<file path="config.mk">
export PLATFORM = asap7
export DESIGN_NAME = chan_scan_mux
export DESIGN_NICKNAME = d
export VERILOG_FILES = /design/src/rtl/chan_scan_mux_pkg.sv /design/src/rtl/chan_scan_mux_scan_ptr.sv /design/src/rtl/chan_scan_mux.sv
export SDC_FILE = /design/constraint.sdc
export NUM_CORES = 1
export LEC_CHECK = 0
export ABC_AREA = 0
export ABC_CLOCK_PERIOD_IN_PS = 600
export BUFFER_PORTS_ARGS = -buffer_cell BUFx2_ASAP7_75t_R
export CORE_ASPECT_RATIO = 0.7
export CORE_MARGIN = 3
export CORE_UTILIZATION = 51
export CORNER = TC
export DETAILED_ROUTE_END_ITERATION = 6
export PLACE_DENSITY = 0.9
export RECOVER_POWER = 50
export SETUP_SLACK_MARGIN = 20.0
export SKIP_CTS_REPAIR_TIMING = 1
export SLEW_MARGIN = 20
export SYNTH_ARGS = -nofsm -noshare
export SYNTH_HDL_FRONTEND = slang
export SYNTH_SLANG_ARGS = --single-unit
</file>
<file path="constraint.sdc">
# times in ps, capacitances in fF
create_clock -name clk -period 600 [get_ports clk]
set_clock_uncertainty 10 [all_clocks]
set_input_delay 150 -clock clk [delete_from_list [all_inputs] [get_ports clk]]
set_output_delay 150 -clock clk [all_outputs]
set_load 2 [all_outputs]
</file>
<file path="src/rtl/chan_scan_mux_pkg.sv">
// chan_scan_mux shared types
// FSM state encoding and mode constants
package chan_scan_mux_pkg;

    typedef enum logic [1:0] {
        IDLE,
        MAN,
        SCAN,
        WAIT
    } state_t;

    localparam logic MODE_MANUAL = 1'b0;
    localparam logic MODE_SCAN   = 1'b1;

endpackage

</file>
<file path="src/rtl/chan_scan_mux_scan_ptr.sv">
// chan_scan_mux scan pointer
// Wrapping channel pointer plus saturating dwell counter
module scan_ptr
    import chan_scan_mux_pkg::*;
#(
    parameter int CH    = 8,
    parameter int DWELL = 1,
    localparam int SELW = $clog2(CH)
) (
    input  logic            clk,
    input  logic            rst,
    input  logic            clr,
    input  logic            adv,
    output logic [SELW-1:0] ptr,
    output logic            last,
    output logic            dwell_done
);

    logic [7:0] cnt;

    assign last       = (ptr == SELW'(CH - 1));
    assign dwell_done = (32'(cnt) + 32'd1) >= 32'(DWELL);

    // Pointer: cleared on scan entry, steps (and wraps) on each scan load
    always_ff @(posedge clk or posedge rst) begin
        if (rst) begin
            ptr <= '0;
        end else if (clr) begin
            ptr <= '0;
        end else if (adv) begin
            ptr <= last ? '0 : ptr + 1'b1;
        end
    end

    // Dwell counter restarts at every load and free-runs otherwise
    always_ff @(posedge clk or posedge rst) begin
        if (rst) begin
            cnt <= '0;
        end else if (clr || adv) begin
            cnt <= '0;
        end else if (cnt != 8'hFF) begin
            cnt <= cnt + 8'd1;
        end
    end

endmodule

</file>
<file path="src/rtl/chan_scan_mux.sv">
// chan_scan_mux: registered CH:1 channel mux, manual or scan select
// Optional q_par output when CHAN_SCAN_MUX_PARITY_EN is defined
module chan_scan_mux
    import chan_scan_mux_pkg::*;
#(
    parameter int CH    = 8,
    parameter int W     = 8,
    parameter int DWELL = 1,
    localparam int SELW = $clog2(CH)
) (
    input  logic            clk,
    input  logic            rst,
    input  logic            en,
    input  logic            mode,
    input  logic [SELW-1:0] sel_in,
    input  logic [CH*W-1:0] d,
    output logic [W-1:0]    q,
    output logic [SELW-1:0] q_sel,
    output logic            q_valid,
    input  logic            q_ready,
    output logic            sel_err,
    output logic            scan_done
`ifdef CHAN_SCAN_MUX_PARITY_EN
    ,
    output logic            q_par
`endif
);

    state_t state, nxt;

    logic [SELW-1:0] ptr;
    logic            last;
    logic            dwell_done;
    logic            gate;
    logic            load;
    logic            clr;
    logic            adv;
    logic [SELW-1:0] lsel;
    logic            lerr;
    logic [W-1:0]    ldat;

    scan_ptr #(
        .CH    (CH),
        .DWELL (DWELL)
    ) u_ptr (
        .clk        (clk),
        .rst        (rst),
        .clr        (clr),
        .adv        (adv),
        .ptr        (ptr),
        .last       (last),
        .dwell_done (dwell_done)
    );

    // Source select and load qualification for the output register
    always_comb begin
        lsel = (state == SCAN) ? ptr : sel_in;
        lerr = (state != SCAN) && (32'(sel_in) >= 32'(CH));
        ldat = '0;
        if (!lerr) begin
            ldat = d[32'(lsel)*W +: W];
        end
        gate = (state == MAN) || (state == SCAN);
        load = en && (!q_valid || q_ready) && gate;
        adv  = load && (state == SCAN);
        clr  = en && (mode == MODE_SCAN)
            && ((state == IDLE) || (state == MAN));
    end

    // Next-state: en low always parks in IDLE; mode picks MAN or SCAN
    always_comb begin
        nxt = state;
        if (!en) begin
            nxt = IDLE;
        end else begin
            unique case (state)
                IDLE, MAN: begin
                    nxt = (mode == MODE_SCAN) ? SCAN : MAN;
                end
                SCAN: begin
                    if (mode == MODE_MANUAL) begin
                        nxt = MAN;
                    end else if (adv && (DWELL > 0)) begin
                        nxt = WAIT;
                    end
                end
                WAIT: begin
                    if (mode == MODE_MANUAL) begin
                        nxt = MAN;
                    end else if (dwell_done) begin
                        nxt = SCAN;
                    end
                end
                default: nxt = IDLE;
            endcase
        end
    end

    // State register
    always_ff @(posedge clk or posedge rst) begin
        if (rst) begin
            state <= IDLE;
        end else begin
            state <= nxt;
        end
    end

    // Output register: load replaces, accept without load empties, else hold
    always_ff @(posedge clk or posedge rst) begin
        if (rst) begin
            q         <= '0;
            q_sel     <= '0;
            q_valid   <= 1'b0;
            sel_err   <= 1'b0;
            scan_done <= 1'b0;
        end else begin
            scan_done <= adv && last;
            if (load) begin
                q       <= ldat;
                q_sel   <= lsel;
                sel_err <= lerr;
                q_valid <= 1'b1;
            end else if (q_valid && q_ready) begin
                q_valid <= 1'b0;
            end
        end
    end

`ifdef CHAN_SCAN_MUX_PARITY_EN
    // Even parity of the loaded word, held alongside q
    always_ff @(posedge clk or posedge rst) begin
        if (rst) begin
            q_par <= 1'b0;
        end else if (load) begin
            q_par <= ^ldat;
        end
    end
`endif

endmodule
</file>
<file path="asap7_excerpts/config.mk">
# Some lines of asap7/config.mk
# The design's config.mk overrides what is set with ?=.
export DONT_USE_CELLS          = *x1p*_ASAP7* *xp*_ASAP7*
export DONT_USE_CELLS          += SDF* ICG*
export IO_PLACER_H             ?= M4
export IO_PLACER_V             ?= M5
export PLACE_DENSITY ?= 0.60
export MIN_ROUTING_LAYER       ?= M2
export MIN_CLK_ROUTING_LAYER   ?= M4
export MAX_ROUTING_LAYER       ?= M7
</file>
<file path="asap7_excerpts/tech.lef">
# Some lines of asap7/lef/asap7_tech_1x_201209.lef
LAYER M2
  TYPE ROUTING ;
  DIRECTION HORIZONTAL ;
  WIDTH 0.018 ;
  PITCH 0.045 0.036 ;
END M2
LAYER M3
  TYPE ROUTING ;
  DIRECTION VERTICAL ;
  PITCH 0.036 ;
  WIDTH 0.018 ;
END M3
LAYER M4
  TYPE ROUTING ;
  DIRECTION HORIZONTAL ;
  PITCH 0.048 ;
  WIDTH 0.024 ;
END M4
LAYER M5
  TYPE ROUTING ;
  DIRECTION VERTICAL ;
  PITCH 0.048 ;
  WIDTH 0.024 ;
END M5
LAYER M6
  TYPE ROUTING ;
  DIRECTION HORIZONTAL ;
  PITCH 0.064 ;
  WIDTH 0.032 ;
END M6
LAYER M7
  TYPE ROUTING ;
  DIRECTION VERTICAL ;
  PITCH 0.064 ;
  WIDTH 0.032 ;
  TYPE ROUTING ;
  DIRECTION VERTICAL ;
END M7
# Some lines of asap7/lef/asap7sc7p5t_28_R_1x_220121a.lef
SITE asap7sc7p5t
  CLASS CORE ;
  SIZE 0.054 BY 0.270 ;
END asap7sc7p5t
</file>
<file path="asap7_excerpts/setRC.tcl">
# Some lines of asap7/setRC.tcl
# Resistance in kohm and capacitance in fF, per um of wire. Final timing uses extracted values instead.
set_layer_rc -layer M2 -resistance 4.62311E-02 -capacitance 1.84542E-01
set_layer_rc -layer M3 -resistance 3.63251E-02 -capacitance 1.53955E-01
set_layer_rc -layer M4 -resistance 2.03083E-02 -capacitance 1.89434E-01
set_layer_rc -layer M5 -resistance 1.93005E-02 -capacitance 1.71593E-01
set_layer_rc -layer M6 -resistance 1.18619E-02 -capacitance 1.76146E-01
set_layer_rc -layer M7 -resistance 1.25311E-02 -capacitance 1.47030E-01
set_wire_rc -signal -resistance 3.23151E-02 -capacitance 1.73323E-01
set_wire_rc -clock -resistance 5.13971E-02 -capacitance 1.44549E-01
</file>
<file path="asap7_excerpts/cells.lib">
/* Parts of the Liberty data used for synthesis and timing (excerpt, values as in the source). It
   holds, for a selection of cell families, the type with the most instances after synthesis (run
   1). It also covers part of the worst setup path after layout (run 1). Some of that path's arcs
   have their delay table, with only the index points near the path's slews and loads. Where several
   tables fit an arc's edges, the slowest sets its delay; tables that set no delay on this path are
   left out. All files have the units and conditions of the first. Other cells, attributes and
   tables are omitted. */
/* asap7/lib/NLDM/asap7sc7p5t_AO_RVT_TT_nldm_211120.lib.gz */
library (asap7sc7p5t_AO_RVT_TT_nldm_211120) {
  delay_model : table_lookup;
  capacitive_load_unit (1,ff);
  leakage_power_unit : "1pW";
  time_unit : "1ps";
  voltage_unit : "1V";
  nom_temperature : 25;
  nom_voltage : 0.7;
  operating_conditions (PVT_0P7V_25C) {
    process : 1;
    temperature : 25;
    voltage : 0.7;
  }
  lu_table_template (delay_template_7x7_x1) {
    variable_1 : input_net_transition;
    variable_2 : total_output_net_capacitance;
  }
  cell (AOI21x1_ASAP7_75t_R) {
    area : 0.11664;
    leakage_power () {
      value : 126.959;
    }
    pin (Y) {
      direction : output;
      function : "(!A1 * !B) + (!A2 * !B)";
      max_capacitance : 23.04;
      timing () {
        related_pin : "B";
        timing_sense : negative_unate;
        timing_type : combinational;
        when : "(A1 * !A2)";
        cell_rise (delay_template_7x7_x1) {
          index_1 ("40, 80, 160");
          index_2 ("0.36, 0.72");
          values ( \
            "16.8376, 19.17", \
            "21.7051, 24.8988", \
            "28.1571, 32.4026" \
          );
        }
      }
    }
    pin (A1) {
      direction : input;
      capacitance : 1.11252;
    }
    pin (A2) {
      direction : input;
      capacitance : 0.963289;
    }
    pin (B) {
      direction : input;
      capacitance : 1.13437;
    }
  }
}
/* asap7/lib/NLDM/asap7sc7p5t_INVBUF_RVT_TT_nldm_220122.lib.gz */
library (asap7sc7p5t_INVBUF_RVT_TT_nldm_211120) {
  lu_table_template (delay_template_7x7_x1) {
    variable_1 : input_net_transition;
    variable_2 : total_output_net_capacitance;
  }
  cell (BUFx2_ASAP7_75t_R) {
    area : 0.0729;
    leakage_power () {
      value : 136.426;
    }
    pin (Y) {
      direction : output;
      function : "A";
      max_capacitance : 92.16;
    }
    pin (A) {
      direction : input;
      capacitance : 0.534279;
    }
  }
  cell (BUFx3_ASAP7_75t_R) {
    area : 0.08748;
    pin (Y) {
      direction : output;
      function : "A";
      max_capacitance : 92.16;
      timing () {
        related_pin : "A";
        timing_sense : positive_unate;
        timing_type : combinational;
        cell_fall (delay_template_7x7_x1) {
          index_1 ("10, 20");
          index_2 ("5.76, 11.52, 23.04");
          values ( \
            "24.3236, 30.9962, 43.6936", \
            "27.9728, 34.4761, 47.1618" \
          );
        }
      }
    }
    pin (A) {
      direction : input;
      capacitance : 0.62959;
    }
  }
  cell (INVx1_ASAP7_75t_R) {
    area : 0.04374;
    leakage_power () {
      value : 51.1588;
    }
    pin (Y) {
      direction : output;
      function : "!A";
      max_capacitance : 46.08;
    }
    pin (A) {
      direction : input;
      capacitance : 0.619928;
    }
  }
}
/* asap7/lib/NLDM/asap7sc7p5t_SEQ_RVT_TT_nldm_220123.lib */
library (asap7sc7p5t_SEQ_RVT_TT_nldm_220123) {
  cell (DFFASRHQNx1_ASAP7_75t_R) {
    area : 0.37908;
    leakage_power () {
      value : 288.555;
    }
    pin (QN) {
      direction : output;
      function : "IQN";
      max_capacitance : 46.08;
    }
    pin (CLK) {
      direction : input;
      capacitance : 0.462899;
    }
    pin (D) {
      direction : input;
      capacitance : 0.561679;
    }
    pin (RESETN) {
      direction : input;
      capacitance : 0.73979;
    }
    pin (SETN) {
      direction : input;
      capacitance : 1.07945;
    }
    ff (IQN,IQNN) {
      clear : "!SETN";
      clocked_on : "CLK";
      next_state : "!D";
      preset : "!RESETN";
    }
  }
}
/* asap7/lib/NLDM/asap7sc7p5t_SIMPLE_RVT_TT_nldm_211120.lib.gz */
library (asap7sc7p5t_SIMPLE_RVT_TT_nldm_211120) {
  lu_table_template (delay_template_7x7_x1) {
    variable_1 : input_net_transition;
    variable_2 : total_output_net_capacitance;
  }
  cell (AND3x1_ASAP7_75t_R) {
    area : 0.08748;
    leakage_power () {
      value : 100.76;
    }
    pin (Y) {
      direction : output;
      function : "(A * B * C)";
      max_capacitance : 46.08;
    }
    pin (A) {
      direction : input;
      capacitance : 0.589755;
    }
    pin (B) {
      direction : input;
      capacitance : 0.553015;
    }
    pin (C) {
      direction : input;
      capacitance : 0.55229;
    }
  }
  cell (NAND2x1_ASAP7_75t_R) {
    area : 0.08748;
    pin (Y) {
      direction : output;
      function : "(!A) + (!B)";
      max_capacitance : 46.08;
      timing () {
        related_pin : "A";
        timing_sense : negative_unate;
        timing_type : combinational;
        cell_rise (delay_template_7x7_x1) {
          index_1 ("40, 80");
          index_2 ("5.76, 11.52, 23.04");
          values ( \
            "43.7216, 66.2966, 111.945", \
            "58.3469, 81.6269, 126.7" \
          );
        }
      }
    }
    pin (A) {
      direction : input;
      capacitance : 0.990183;
    }
    pin (B) {
      direction : input;
      capacitance : 0.990331;
    }
  }
  cell (OR3x1_ASAP7_75t_R) {
    area : 0.08748;
    pin (Y) {
      direction : output;
      function : "(A) + (B) + (C)";
      max_capacitance : 46.08;
      timing () {
        related_pin : "A";
        timing_sense : positive_unate;
        timing_type : combinational;
        cell_fall (delay_template_7x7_x1) {
          index_1 ("20, 40, 80");
          index_2 ("0.72, 1.44");
          values ( \
            "29.6559, 33.2429", \
            "35.1281, 38.7962", \
            "43.2963, 47.0516" \
          );
        }
      }
    }
    pin (A) {
      direction : input;
      capacitance : 0.591509;
    }
    pin (B) {
      direction : input;
      capacitance : 0.553062;
    }
    pin (C) {
      direction : input;
      capacitance : 0.553348;
    }
  }
}
</file>
Word level (Yosys, flattened, before mapping)
Cells that the tools add are included.
- $add $sub $neg: 3
- $lt $le $gt $ge: 1
- equal/unequal tests: 7
- shift operators: 1
- muxes and demuxes: 15
- reduce and logical (&&, ||, !) cells: 18
- operators by type and width (operator ; number):
    $shiftx A64 B7 Y8 ; 1
    $ge A32 B1 Y1 const B ; 1
    $mux W8 ; 2
    $mux W2 ; 6
    $mux W3 ; 4
    $add A8 B1 Y9 const B ; 1
    $add A8 B1 Y8 const B ; 1
    $ne A4 B4 Y1 const B ; 2
    $ne A8 B8 Y1 const B ; 1
    $logic_and A1 B1 Y1 ; 7
    $pmux W2 S3 ; 1
    $reduce_bool A2 Y1 ; 3
    $eq A2 B2 Y1 const B ; 2
    $logic_or A1 B1 Y1 ; 4
    $add A3 B1 Y3 const B ; 1
    $eq A3 B3 Y1 const B ; 1
    $eq A2 B1 Y1 const B ; 1
    $logic_not A2 Y1 ; 1
    $mux W1 ; 2
    $reduce_and A2 Y1 ; 1
    $reduce_or A2 Y1 ; 1
    $logic_not A1 Y1 ; 1
- register bits: 26
- input port bits: 72
- output and inout port bits: 14
- word-level logic and storage cells: 52

Depth between registers and ports, before layout
Gate-level depths: netlist (run 1).
- word-level depth: 9
- depth in mapped cells: 8
- gate-level depth less buffers: 6

By module
Synthesis (run 1) repeated with hierarchy kept, for this count alone.
- cells, all modules: 187
- area total of the unflattened synthesis: 24.713 um^2
- by module, submodules not included (module ; instances ; cells each ; area each (um^2) ; sequential area each (um^2)):
    chan_scan_mux ; 1 ; 166 ; 21.957 ; 5.686
    scan_ptr ; 1 ; 21 ; 2.756 ; 1.137

Worst setup path before layout (run 1)
No wires, ideal clock.
- path type: input to register
- start: input port q_ready
- end: register q[1]
- library setup time: 8.4 ps
- arrival: 333.5 ps
- data required time: 581.6 ps
- path slack: 248.1 ps
- cell stages on the path: 6
- path buffers: 0
- cell sequence: OA21x2 AND2x4 OA211x2 AND2x4 AO222x2 AO21x2
- cells in the longest elaborated chain, start to end: 3
- ends and longest elaborated chain (element ; RTL line ; RTL):
    start, declared ; chan_scan_mux.sv:20 ; input logic q_ready,
    $logic_or A1 B1 Y1 ; chan_scan_mux.sv:64 ; load = en && (!q_valid || q_ready) && gate;
    $logic_and A1 B1 Y1 (2 in a row) ; chan_scan_mux.sv:64 ;
    end signal, assigned ; chan_scan_mux.sv:119 ; q <= ldat;
    end, declared ; chan_scan_mux.sv:17 ; output logic [W-1:0] q,
No other way between the ends.
A chain may end at the register's enable or synchronous reset.

Final worst setup path (run 1)
- start: register state[1]
- end: register q[0]
- cells in the longest elaborated chain, start to end: 3
- elaborated cells on any way between the ends: 6
- those cells by class: eq/ne (2); shift (1); mux (1); reduce/logical (2)
- ends and longest elaborated chain (element ; RTL line ; RTL):
    start, declared ; chan_scan_mux.sv:29 ; state_t state, nxt;
    start signal, assigned ; chan_scan_mux.sv:104 ; state <= nxt;
    $eq A2 B2 Y1 or $eq A2 B1 Y1 (tied branches) ; chan_scan_mux.sv:57, chan_scan_mux.sv:63 ;
    $mux W3 or $logic_or A1 B1 Y1 (tied branches) ; chan_scan_mux.sv:57, chan_scan_mux.sv:63 ;
    $shiftx A64 B7 Y8 or $logic_and A1 B1 Y1 (tied branches) ; chan_scan_mux.sv:61, chan_scan_mux.sv:64 ;
Several ways; a longest one is shown, not always the timed one.

The excerpt's cells in the synthesized netlist (run 1)
- cells by type (cell type ; number ; area (um^2)):
    AND3x1 ; 36 ; 3.149
    DFFASRHQNx1 ; 18 ; 6.823
    AOI21x1 ; 18 ; 2.100
    INVx1 ; 18 ; 0.787
    BUFx2 ; 7 ; 0.510
    BUFx3 ; 5 ; 0.437
    NAND2x1 ; 4 ; 0.350
    OR3x1 ; 4 ; 0.350
    types not in the excerpt (18) ; 67 ; 7.859
    total ; 177 ; 22.366

Cell delays on the worst setup path of the routed design (run 1)
Extracted parasitics: loads include the wires, and delays are computed at the effective capacitance, not at the whole load.
- path type: register to register
- launch clock arrival: 46.1 ps
- arc by arc (cell type ; timing arc ; edges ; wire delay to the input (ps) ; input transition (ps) ; load (fF) ; cell delay (ps)):
    DFFASRHQNx1 ; CLK -> QN ; rise -> fall ; 0.0 ; 31.1 ; 6.04 ; 89.7
    OR3x1 ; A -> Y ; fall -> fall ; 0.6 ; 59.8 ; 0.70 ; 39.1
    BUFx3 ; A -> Y ; fall -> fall ; 0.1 ; 12.8 ; 22.35 ; 40.2
    NAND2x1 ; A -> Y ; fall -> rise ; 7.0 ; 63.9 ; 7.17 ; 57.6
    BUFx3 ; A -> Y ; rise -> rise ; 1.1 ; 78.8 ; 22.20 ; 57.1
    AOI211x1 ; A2 -> Y ; rise -> fall ; 9.6 ; 81.3 ; 1.20 ; 38.1
    AOI21x1 ; B -> Y ; fall -> rise ; 0.1 ; 41.9 ; 0.60 ; 18.6
    AO221x1 ; B1 -> Y ; rise -> rise ; 0.0 ; 28.6 ; 0.62 ; 29.5
- arrival: 434.6 ps
- data required time: 621.5 ps
- path slack: 187.0 ps

==> results of run 1 <==
sequential cells by signal, indices dropped and copies added (netlist names):
name and cells:
q 8, q_sel 3, q_valid 1, scan_done 1
state 2, u_ptr.ptr 3
final timing paths:
path,startpoint,slack (ps),cells past startpoint,end
worst min-delay path,q_sel[1]$_DFFE_PP0P_,47,1,q_sel[1]$_DFFE_PP0P_
worst max-delay path,state[1]$_DFFE_PP0P_,187,7,q[0]$_DFFE_PP0P_
max in group asynchronous,rst,425,2,q[2]$_DFFE_PP0P_
min in group asynchronous,rst,123,2,q[7]$_DFFE_PP0P_
worst max register to register,state[1]$_DFFE_PP0P_,187,7,q[0]$_DFFE_PP0P_
worst min register to register,q_sel[1]$_DFFE_PP0P_,47,1,q_sel[1]$_DFFE_PP0P_
layout by cell type (no fill, tap or decap):
cell         instances
NAND2x1              4
XNOR2x2              1
AO222x2              7
AO32x1               1
OAI21x1              5
AOI21x1             18
TIEHIx1             18
DFFASRHQNx1         18
BUFx3                3
AOI211x1             8
OA211x2              1
OA21x2               3
BUFx2               87
BUFx8                1
AND2x2               6
AND2x4               2
NOR2x1               1
XOR2x2               2
INVx2                1
AO21x1              18
INVx1               18
AO21x2               7
OR3x1                4
AND3x1              36
TIELOx1              1
AO221x1              1
synthesized netlist by cell type:
library cell / n / area (sq um)
AO21x1: 18 / 1.57
OA21x2: 3 / 0.306
TIEHIx1: 1 / 0.0437
AND2x2: 6 / 0.525
AOI21x1: 18 / 2.10
AND3x1: 36 / 3.15
AO222x2: 7 / 1.22
NOR2x1: 1 / 0.0875
AO221x1: 1 / 0.146
BUFx2: 7 / 0.510
BUFx6f: 1 / 0.146
OR3x1: 4 / 0.350
AOI211x1: 8 / 1.40
OA211x2: 1 / 0.117
INVx2: 1 / 0.0583
TIELOx1: 1 / 0.0437
NAND2x1: 4 / 0.350
BUFx3: 5 / 0.437
AND2x4: 2 / 0.292
XOR2x2: 2 / 0.321
XNOR2x2: 1 / 0.160
OAI21x1: 5 / 0.583
DFFASRHQNx1: 18 / 6.82
AO32x1: 1 / 0.117
INVx1: 18 / 0.787
AO21x2: 7 / 0.714
stage by stage:
step / area [sq um] / setup WS, ps
2_1_floorplan: 23.1 / 248
5_1_grt: 29.9 / 174
3_5_place_dp: 29.5 / 192
3_3_place_gp: 29.5 / 196
6_report: 29.9 / 187
4_1_cts: 29.9 / 200
routing by layer:
metal / part of all wire / vias to the layer above
M5: 0.096 / 0
M4: 0.23 / 45
M1: - / 810
M6: 0 / 0
M7: 0 / -
M3: 0.37 / 165
M2: 0.29 / 1021
layout make-up:
class / count / area share
Inverter: 19 / 0.0283
Sequential cell: 18 / 0.228
Clock buffer: 4 / 0.0132
Timing Repair Buffer: 87 / 0.214
Tap cell: 38 / 0.0371
Multi-Input combinational cell: 125 / 0.452
Tie cell: 19 / 0.0278
kinds of logic (layout without fill, tap and decap cells):
family / after synthesis / count (layout) / synth area share
and+or+nand+nor: 53 / 53 / 0.213
DFF: 18 / 18 / 0.305
xor gates and xnor gates: 3 / 3 / 0.0215
other: 2 / 19 / 0.00391
AOI/OAI and AO/OA: 69 / 69 / 0.370
buffers and inverters: 32 / 110 / 0.0867
report_power, final:
group	switching, mW	leakage [nW]	total (mW)	internal, mW
combinational	0.0339	17.2	0.0717	0.0378
sequential	0.00461	2.98	0.0454	0.0408
clock	0.0117	0.443	0.0224	0.0107
total	0.0502	20.6	0.139	0.0893
==> impl_results.md, run 1 <==
- Synth unique cells: 26
- Pwr Total: ~0.14 mW
- Crit path buf inv count: 2
- RSZ-0062 raised after global routing: false
- CP peak stage delay: ~90 ps
- Antenna viol nets, final: 0
- Hold WC Path Type: reg2reg
- Die height: 11.5 um
- Largest net degree at the start of global routing: 34
- Clock tree root buffer cell: BUFx2
- Vias in the first global route: between 1,500 and 2,000
- Final Hold Viols: 0
- Final Max Slew Viols: 0
- Clock Path Buffers: 2
- Avg WL per Cell: ~2.4 um
- N_diodes: 0
- CTS tree: built
- Final core occ: 0.739
- PwrDens: roughly 4700 mW/mm^2
- Leakage Power: slightly above 20 nW
- Largest delay share family, worst path: buffers and inverters
- Crit path top cell by count: BUFx3
- Congestion Overflow GR: 0
- Clock slew at reported path FFs: approximately 34 ps
- CP cell instances: OR3x1, BUFx3, NAND2x1, BUFx3, AOI211x1, AOI21x1, AO221x1
- Ys Warns: 1
- Reg area: just under 7 sq um
- Num CTS Buffers: 3
- Post-DP HPWL: 632 um
- Port Buffer Count: 84
- Tmin final: 413 ps
- Fmax: 2.42 GHz
- Part of the Yosys area used for sequential elements: 0.305
- Peak VDD IR: 0.00153 V
- M3 Resource Use GR: 0.0829
- Routability cong.: ~0.56
- WL M2: roughly 220 um
- Worst slew pin tran: between 150 and 200 ps
- Hold Slack: 46.5 ps
- CTS H-Tree Depth: 1
- Layout area overhead: 33.7%
- Max-slew headroom: 0.420
- Post-Synthesis Cells: 177
- Grt M4 use: 0.0641
- Cell row count: 19
- Vias/cell: between 6 and 7
- Final worst path period share: 0.688
- Detailed Routing Iterations Pass 1: 4
- CP Launch Type: register
- Initial Util: 0.553
- WP data arrival: 435 ps
- Clock Latency Late Sink: 47 ps
- Flip-flop and latch count after synthesis: 18
- Number of max-cap violations: 0
- Multi-input gate area: 13.5 sq um
- Final wirelength: roughly 730 um
- Clock sink total: 18
- Share of cells above drive strength 1: 0.445
- Detailed Route Iter0 Violations: 21
- Final TNS setup: 0 ps
- Total GRT Usage: 0.0533
- Non-filler cells, final: a little over 300
- Nets@finish: around 350
- # fillers: about 220
- Syn_area_per_cell: roughly 0.13 sq um
- Die area: between 150 and 200 sq um
- Status: completed
- IO Pins: 86
- Wire length on M4: between 150 and 200 um
- DRC viols: 0
- CP required: ~620 ps
- Crit-path slowest cell: DFFASRHQNx1
- Largest fanout on the critical path: 33
- Die width: ~14 um
- Critical setup path kind: reg2reg
- Critical Path Sink Type: register
- Post-Syn Area: 22.4 sq um
- First-pass GRT wire length: approximately 1100 um
- Busiest metal layer after global routing: M2
- Wire length on M3: 272 um
- M2 usage: 0.0930
- Final setup viols: 0
- Core area: between 40 and 50 sq um
- Via count: ~2,000
- Post-Place Cells: 306
Power figures use the tool's default switching activity.
==> run 2, diff against run 1 <==
Settings changed: ABC_AREA 0 to 1, ABC_CLOCK_PERIOD_IN_PS 600 to 390, PLACE_DENSITY 0.9 to 0.86.
Clock period 600 ps to 390 ps, I/O delays scaled along.
==> run 2 against run 1 <==
Design area increased by 24%. Hold slack improved by 1.6 ps. Via count increased by 23%. Maximum frequency increased by 24%. Largest cell class unchanged. Setup slack got worse by 130 ps. Largest power group unchanged. Die area increased by 17%. Synthesized cell count increased by 47%. Combinational power increased by 72%. Count of clock-buffer cells in the layout unchanged. Core utilization decreased by 5.3 points. First-iteration DRC count increased to 2.9 times the previous value. Sequential power increased by 52%.
==> impl_results.md, run 2 <==
- Status: completed (unchanged)
- Via count: 2,517 (was 2,041)
- Critical setup path kind: reg2reg (unchanged)
- CP Launch Type: register (unchanged)
- Reg area: 6.82 sq um (unchanged)
- Final Max Slew Viols: 0 (unchanged)
- Final wirelength: 848 um (was 729 um)
- Ys Warns: 1 (unchanged)
- Total GRT Usage: 0.0541 (was 0.0533)
- Detailed Route Iter0 Violations: 60 (was 21)
- Layout area overhead: 24.5% (was 33.7%)
- Share of cells above drive strength 1: 0.326 (was 0.445)
- Flip-flop and latch count after synthesis: 18 (unchanged)
- Clock sink total: 18 (unchanged)
- Congestion Overflow GR: 0 (unchanged)
- Vias in the first global route: 2,511 (was 1,954)
- Hold Slack: 48.1 ps (was 46.5 ps)
- Commonest cells after routing, fill and taps aside: BUFx2, AOI21x1, INVx1 (was BUFx2, AND3x1)
- Hold WC Path Type: in2reg (was reg2reg)
- Syn_area_per_cell: 0.115 sq um (was 0.126 sq um)
- Critical Path Sink Type: register (unchanged)
- Post-Synthesis Cells: 260 (was 177)
- Die area: 188 sq um (was 161 sq um)
- WP data arrival: 351 ps (was 435 ps)
- Final worst path period share: 0.852 (was 0.688)
- Fmax: 3.01 GHz (was 2.42 GHz)
- Final setup viols: 0 (unchanged)
- Top FF cell, synth: DFFASRHQNx1 (unchanged)
- Antenna viol nets, final: 0 (unchanged)
- Regs by FF count: q (8), q_sel (3), u_ptr.ptr (3) (unchanged)
- Largest fanout on the critical path: 20 (was 33)
- RSZ-0062 raised after global routing: false (unchanged)
- Nets@finish: 429 (was 345)
- Port Buffer Count: 84 (unchanged)
- Avg WL per Cell: 2.12 um (was 2.35 um)
- DRC viols: 0 (unchanged)
- Max-slew headroom: 0.486 (was 0.420)
- Core area: 54.2 sq um (was 40.4 sq um)
- CTS tree: built (unchanged)
- Synth unique cells: 25 (was 26)
- Initial Util: 0.551 (was 0.553)
- # fillers: 307 (was 223)
- Top-area cell type share of the netlist area: 0.228 (was 0.305)
- Part of the Yosys area used for sequential elements: 0.228 (was 0.305)
- PwrDens: 6070 mW/mm^2 (was 4660 mW/mm^2)
- First-pass GRT wire length: 1280 um (was 1070 um)
- Synth top area cells: DFFASRHQNx1, AOI21x1, NOR2x1, OAI21x1, INVx1 (was DFFASRHQNx1, AND3x1, AOI21x1, AO21x1, AOI211x1)
- Die height: 12.4 um (was 11.5 um)
- Area leader, netlist: DFFASRHQNx1 (unchanged)
- Routability cong.: 0.540 (was 0.555)
- Final Hold Viols: 0 (unchanged)
- Top-count cell post-synth: AOI21x1 (was AND3x1)
- Tmin final: 332 ps (was 413 ps)
- Worst slew pin tran: 164 ps (was 185 ps)
- Final TNS setup: 0 ps (unchanged)
- Most flops, register: q (unchanged)
- CTS H-Tree Depth: 1 (unchanged)
- Post-DP HPWL: 746 um (was 632 um)
- Largest net degree at the start of global routing: 25 (was 34)
- Vias/cell: 6.29 (was 6.58)
- IO Pins: 86 (unchanged)
- Leakage Power: 24.9 nW (was 20.6 nW)
- Die width: 15.2 um (was 13.9 um)
- Clock tree root buffer cell: BUFx2 (unchanged)
- Multi-input gate area: 18.8 sq um (was 13.5 sq um)
- N_diodes: 0 (unchanged)
- Number of max-cap violations: 0 (unchanged)
- Post-synthesis async set-or-reset flop share: 1.00 (unchanged)
- Peak VDD IR: 0.00336 V (was 0.00153 V)
- Detailed Routing Iterations Pass 1: 4 (unchanged)
- Clock slew at reported path FFs: 33 ps (was 34 ps)
- Commonest non-fill, non-tap cell in the layout: BUFx2 (unchanged)
- Top cells by count, synth: AOI21x1, INVx1, NOR2x1 (was AND3x1, AO21x1, AOI21x1, DFFASRHQNx1, INVx1)
- Post-Syn Area: 29.9 sq um (was 22.4 sq um)
- Cell row count: 22 (was 19)
- Clock Latency Late Sink: 46 ps (was 47 ps)
- CP required: 409 ps (was 622 ps)
- Pwr Total: 0.226 mW (was 0.139 mW)
- Max reg flops: 8 (unchanged)
- Clock Path Buffers: 2 (unchanged)
- Num CTS Buffers: 3 (unchanged)
## run 2: changes by cell type after synthesis, sizes merged, moves of 12 or more
cell   change
INV       +32
AND3      -33
NOR2      +40
OAI21     +23
AOI21     +40
NAND2     +18
AO21      -12
## run 2: through the flow
| step | cells | util | setup slack [ps] | instance area (sq um) |
|---|---|---|---|---|
| floorplan | 277 | - | 107 | 30.6 |
| global placement | 396 | 0.681 | 66.9 | 36.9 |
| detailed placement | 396 | 0.681 | 64.9 | 36.9 |
| CTS | 400 | 0.688 | 64.7 | 37.3 |
| global route | 400 | 0.687 | 50.2 | 37.2 |
| finish | 400 | 0.687 | 57.7 | 37.2 |
## run 2: kinds of logic after synthesis
group / synth area share
AOI/OAI and AO/OA: 0.384
and+or+nand+nor: 0.247
buffers and inverters: 0.138
DFF: 0.228
other: 0.00293
## run 2: path summary, 6_finish.rpt
check	start	end	slack [ps]	cells after the start
worst min register to register	q_valid$_DFFE_PP0P_	q_valid$_DFFE_PP0P_	54	1
worst max register to register	state[1]$_DFFE_PP0P_	q[2]$_DFFE_PP0P_	58	7
min in group asynchronous	rst	q_sel[0]$_DFFE_PP0P_	76	2
max in group asynchronous	rst	q[6]$_DFFE_PP0P_	265	2
worst min-delay path	q_ready	q_valid$_DFFE_PP0P_	48	2
worst max-delay path	state[1]$_DFFE_PP0P_	q[2]$_DFFE_PP0P_	58	7
## run 2: routing by layer
metal	track usage	routed length, um	part of all wire
M7	0	0	0
M6	0	0	0
M5	0.0403	102	0.12
M4	0.0393	155	0.18
M3	0.0871	335	0.40
M2	0.104	255	0.30
## run 2: critical path: stages (launching register included)
cell,delay (ps)
DFFASRHQNx1,90
NOR2x1,43
NAND2x1,31
NAND2x2,48
BUFx3,46
AOI21x1,16
AOI21x1,17
NAND2x2,12
## run 2: area by class of cell
cell class              instances  share of cell area
clock buffers                   4              0.0106
inverters                      51              0.0619
multi-input cells             173               0.505
flip-flops and latches         18               0.183
well taps                      44              0.0345
tie cells                      19              0.0223
repair buffers                 91               0.183
## run 2: report_power, final
| group | internal, mW | switching (mW) |
|---|---|---|
| Sequential | 0.0590 | 0.0101 |
| Clock | 0.0165 | 0.0178 |
| Combinational | 0.0493 | 0.0733 |
==> run 3, diff against run 2 <==
Settings changed: CORE_ASPECT_RATIO 0.7 to 1.25.
==> run 3 against run 2 <==
Critical path depth stayed put. Core utilization is 0.84 points lower. Combinational power hardly changed. Design area grew 0.43%. Total power shrank 1.2%. Sequential share of layout area fell by 0.079 points. Setup slack got worse by 1.1 ps. Non-clock buffer count decreased by 3. Global-route usage about the same. Flip-flop and latch count unchanged. Register-to-register slack barely moved. Critical endpoint is now q[6]$_DFFE_PP0P_.
==> impl_results.md, run 3 (synthesis gave the netlist of run 2 again) <==
- Clock tree root buffer cell: BUFx2 (unchanged)
- PwrDens: 5980 mW/mm^2 (was 6070 mW/mm^2)
- Clock sink total: 18 (unchanged)
- Detailed Routing Iterations Pass 1: 2 (was 4)
- Final Cell Area: 37.4 sq um (was 37.2 sq um)
- CTS tree: built (unchanged)
- Via count: 2,486 (was 2,517)
- IO Pins: 86 (unchanged)
- CP required: 410 ps (was 409 ps)
- N_diodes: 0 (unchanged)
- Critical setup path kind: reg2reg (unchanged)
- Cell row count: 30 (was 22)
- Status: completed (unchanged)
- Clock Latency Late Sink: 46 ps (about the same)
- Initial Util: 0.542 (was 0.551)
- Routability cong.: 0.516 (was 0.540)
- Die width: 12.8 um (was 15.2 um)
- Final worst path period share: 0.855 (was 0.852)
- Final wirelength: 825 um (was 848 um)
- First-pass GRT wire length: 1260 um (was 1280 um)
- Commonest cells after routing, fill and taps aside: BUFx2, AOI21x1, INVx1 (unchanged)
- CP Launch Type: register (unchanged)
- Clock Path Buffers: 2 (unchanged)
- Core area: 55.1 sq um (was 54.2 sq um)
- Max-slew headroom: 0.478 (was 0.486)
- Hold Slack: 48.5 ps (was 48.1 ps)
- WP data arrival: 353 ps (was 351 ps)
- Die height: 14.6 um (was 12.4 um)
- Worst slew pin tran: 167 ps (was 164 ps)
- Vias in the first global route: 2,490 (was 2,511)
- Leakage Power: 24.5 nW (was 24.9 nW)
- Total GRT Usage: 0.0538 (was 0.0541)
- Hold WC Path Type: in2reg (unchanged)
- CTS H-Tree Depth: 1 (unchanged)
- Detailed Route Iter0 Violations: 34 (was 60)
- Final TNS setup: 0 ps (unchanged)
- Post-DP HPWL: 723 um (was 746 um)
- Die area: 187 sq um (was 188 sq um)
- Vias/cell: 6.02 (was 6.29)
- Dpl ws: 51.8 ps (was 64.9 ps)
- Clock slew at reported path FFs: 32 ps (was 33 ps)
- Antenna viol nets, final: 0 (unchanged)
- Number of max-cap violations: 0 (unchanged)
- Avg WL per Cell: 2.00 um (was 2.12 um)
- Num CTS Buffers: 3 (unchanged)
- Final Max Slew Viols: 0 (unchanged)
- Regs by FF count: q (8), q_sel (3), u_ptr.ptr (3) (unchanged)
- # fillers: 343 (was 307)
- Congestion Overflow GR: 0 (unchanged)
- Layout area overhead: 25.1% (was 24.5%)
- Placed cell areas: 37.0 sq um (was 36.9 sq um)
- Peak VDD IR: 0.00191 V (was 0.00336 V)
- Nets@finish: 426 (was 429)
- Share of cells above drive strength 1: 0.323 (was 0.326)
- RSZ-0062 raised after global routing: false (unchanged)
- Commonest non-fill, non-tap cell in the layout: BUFx2 (unchanged)
- DRC viols: 0 (unchanged)
- Max reg flops: 8 (unchanged)
- Largest net degree at the start of global routing: 25 (unchanged)
- Tmin final: 333 ps (was 332 ps)
- Largest fanout on the critical path: 12 (was 20)
- Most flops, register: q (unchanged)
- Worst setup margin: 56.6 ps (was 57.7 ps)
- Critical Path Sink Type: register (unchanged)
- Final setup viols: 0 (unchanged)
- Final Hold Viols: 0 (unchanged)
- Port Buffer Count: 84 (unchanged)
- Fmax: 3.00 GHz (was 3.01 GHz)
run 3: cell types whose count changed in the layout (fill, tap and decap cells not counted), sizes merged:
cell	change
BUF	-3
run 3: metal layers:
metal | vias to the layer above | part of all wire | routed length [um] | GRT usage
M2 | 1261 | 0.29 | 239 | 0.0928
M4 | 71 | 0.14 | 116 | 0.0332
M1 | 984 | - | - | -
M3 | 168 | 0.41 | 339 | 0.0961
M6 | 0 | 0 | 0 | 0
M5 | 2 | 0.16 | 130 | 0.0452
M7 | - | 0 | 0 | 0
run 3: through the flow:
stage               cells  total power, mW   util
floorplan             277            0.161      -
global placement      409            0.191  0.672
detailed placement    409            0.192  0.672
CTS                   413            0.225  0.679
global route          413            0.233  0.678
finish                413            0.223  0.678
run 3: area by class of cell:
class                           count  area (sq um)  area share
Inverter                           51          2.32      0.0620
Tie cell                           19         0.831      0.0222
Clock buffer                        4         0.394      0.0105
Tap cell                           60          1.75      0.0468
Sequential cell                    18          6.82       0.183
Multi-Input combinational cell    173          18.8       0.503
Timing Repair Buffer               88          6.47       0.173
run 3: critical path, cell delays in order, from the launching register on:
cell and delay [ps]:
DFFASRHQNx1 89, NOR2x1 37, NOR2x1 27, NOR2x2 41
INVx2 31, NOR2x2 38, OAI21x1 25, NAND2x2 16
run 3: final timing paths:
kind | startpoint | end | slack [ps] | cells after the start
hold reg to reg | q_valid$_DFFE_PP0P_ | q_valid$_DFFE_PP0P_ | 51 | 1
hold / removal | q_ready | q_valid$_DFFE_PP0P_ | 48 | 2
setup / recovery | state[1]$_DFFE_PP0P_ | q[6]$_DFFE_PP0P_ | 57 | 7
setup reg to reg | state[1]$_DFFE_PP0P_ | q[6]$_DFFE_PP0P_ | 57 | 7
max in group asynchronous | rst | scan_done$_DFF_PP0_ | 267 | 2
min in group asynchronous | rst | q_sel[1]$_DFFE_PP0P_ | 73 | 2
run 3: where the power goes:
part / switching (mW) / leakage (nW) / internal, mW
clock network: 0.0174 / 0.443 / 0.0165
registers: 0.00950 / 2.95 / 0.0590
logic: 0.0728 / 21.1 / 0.0481
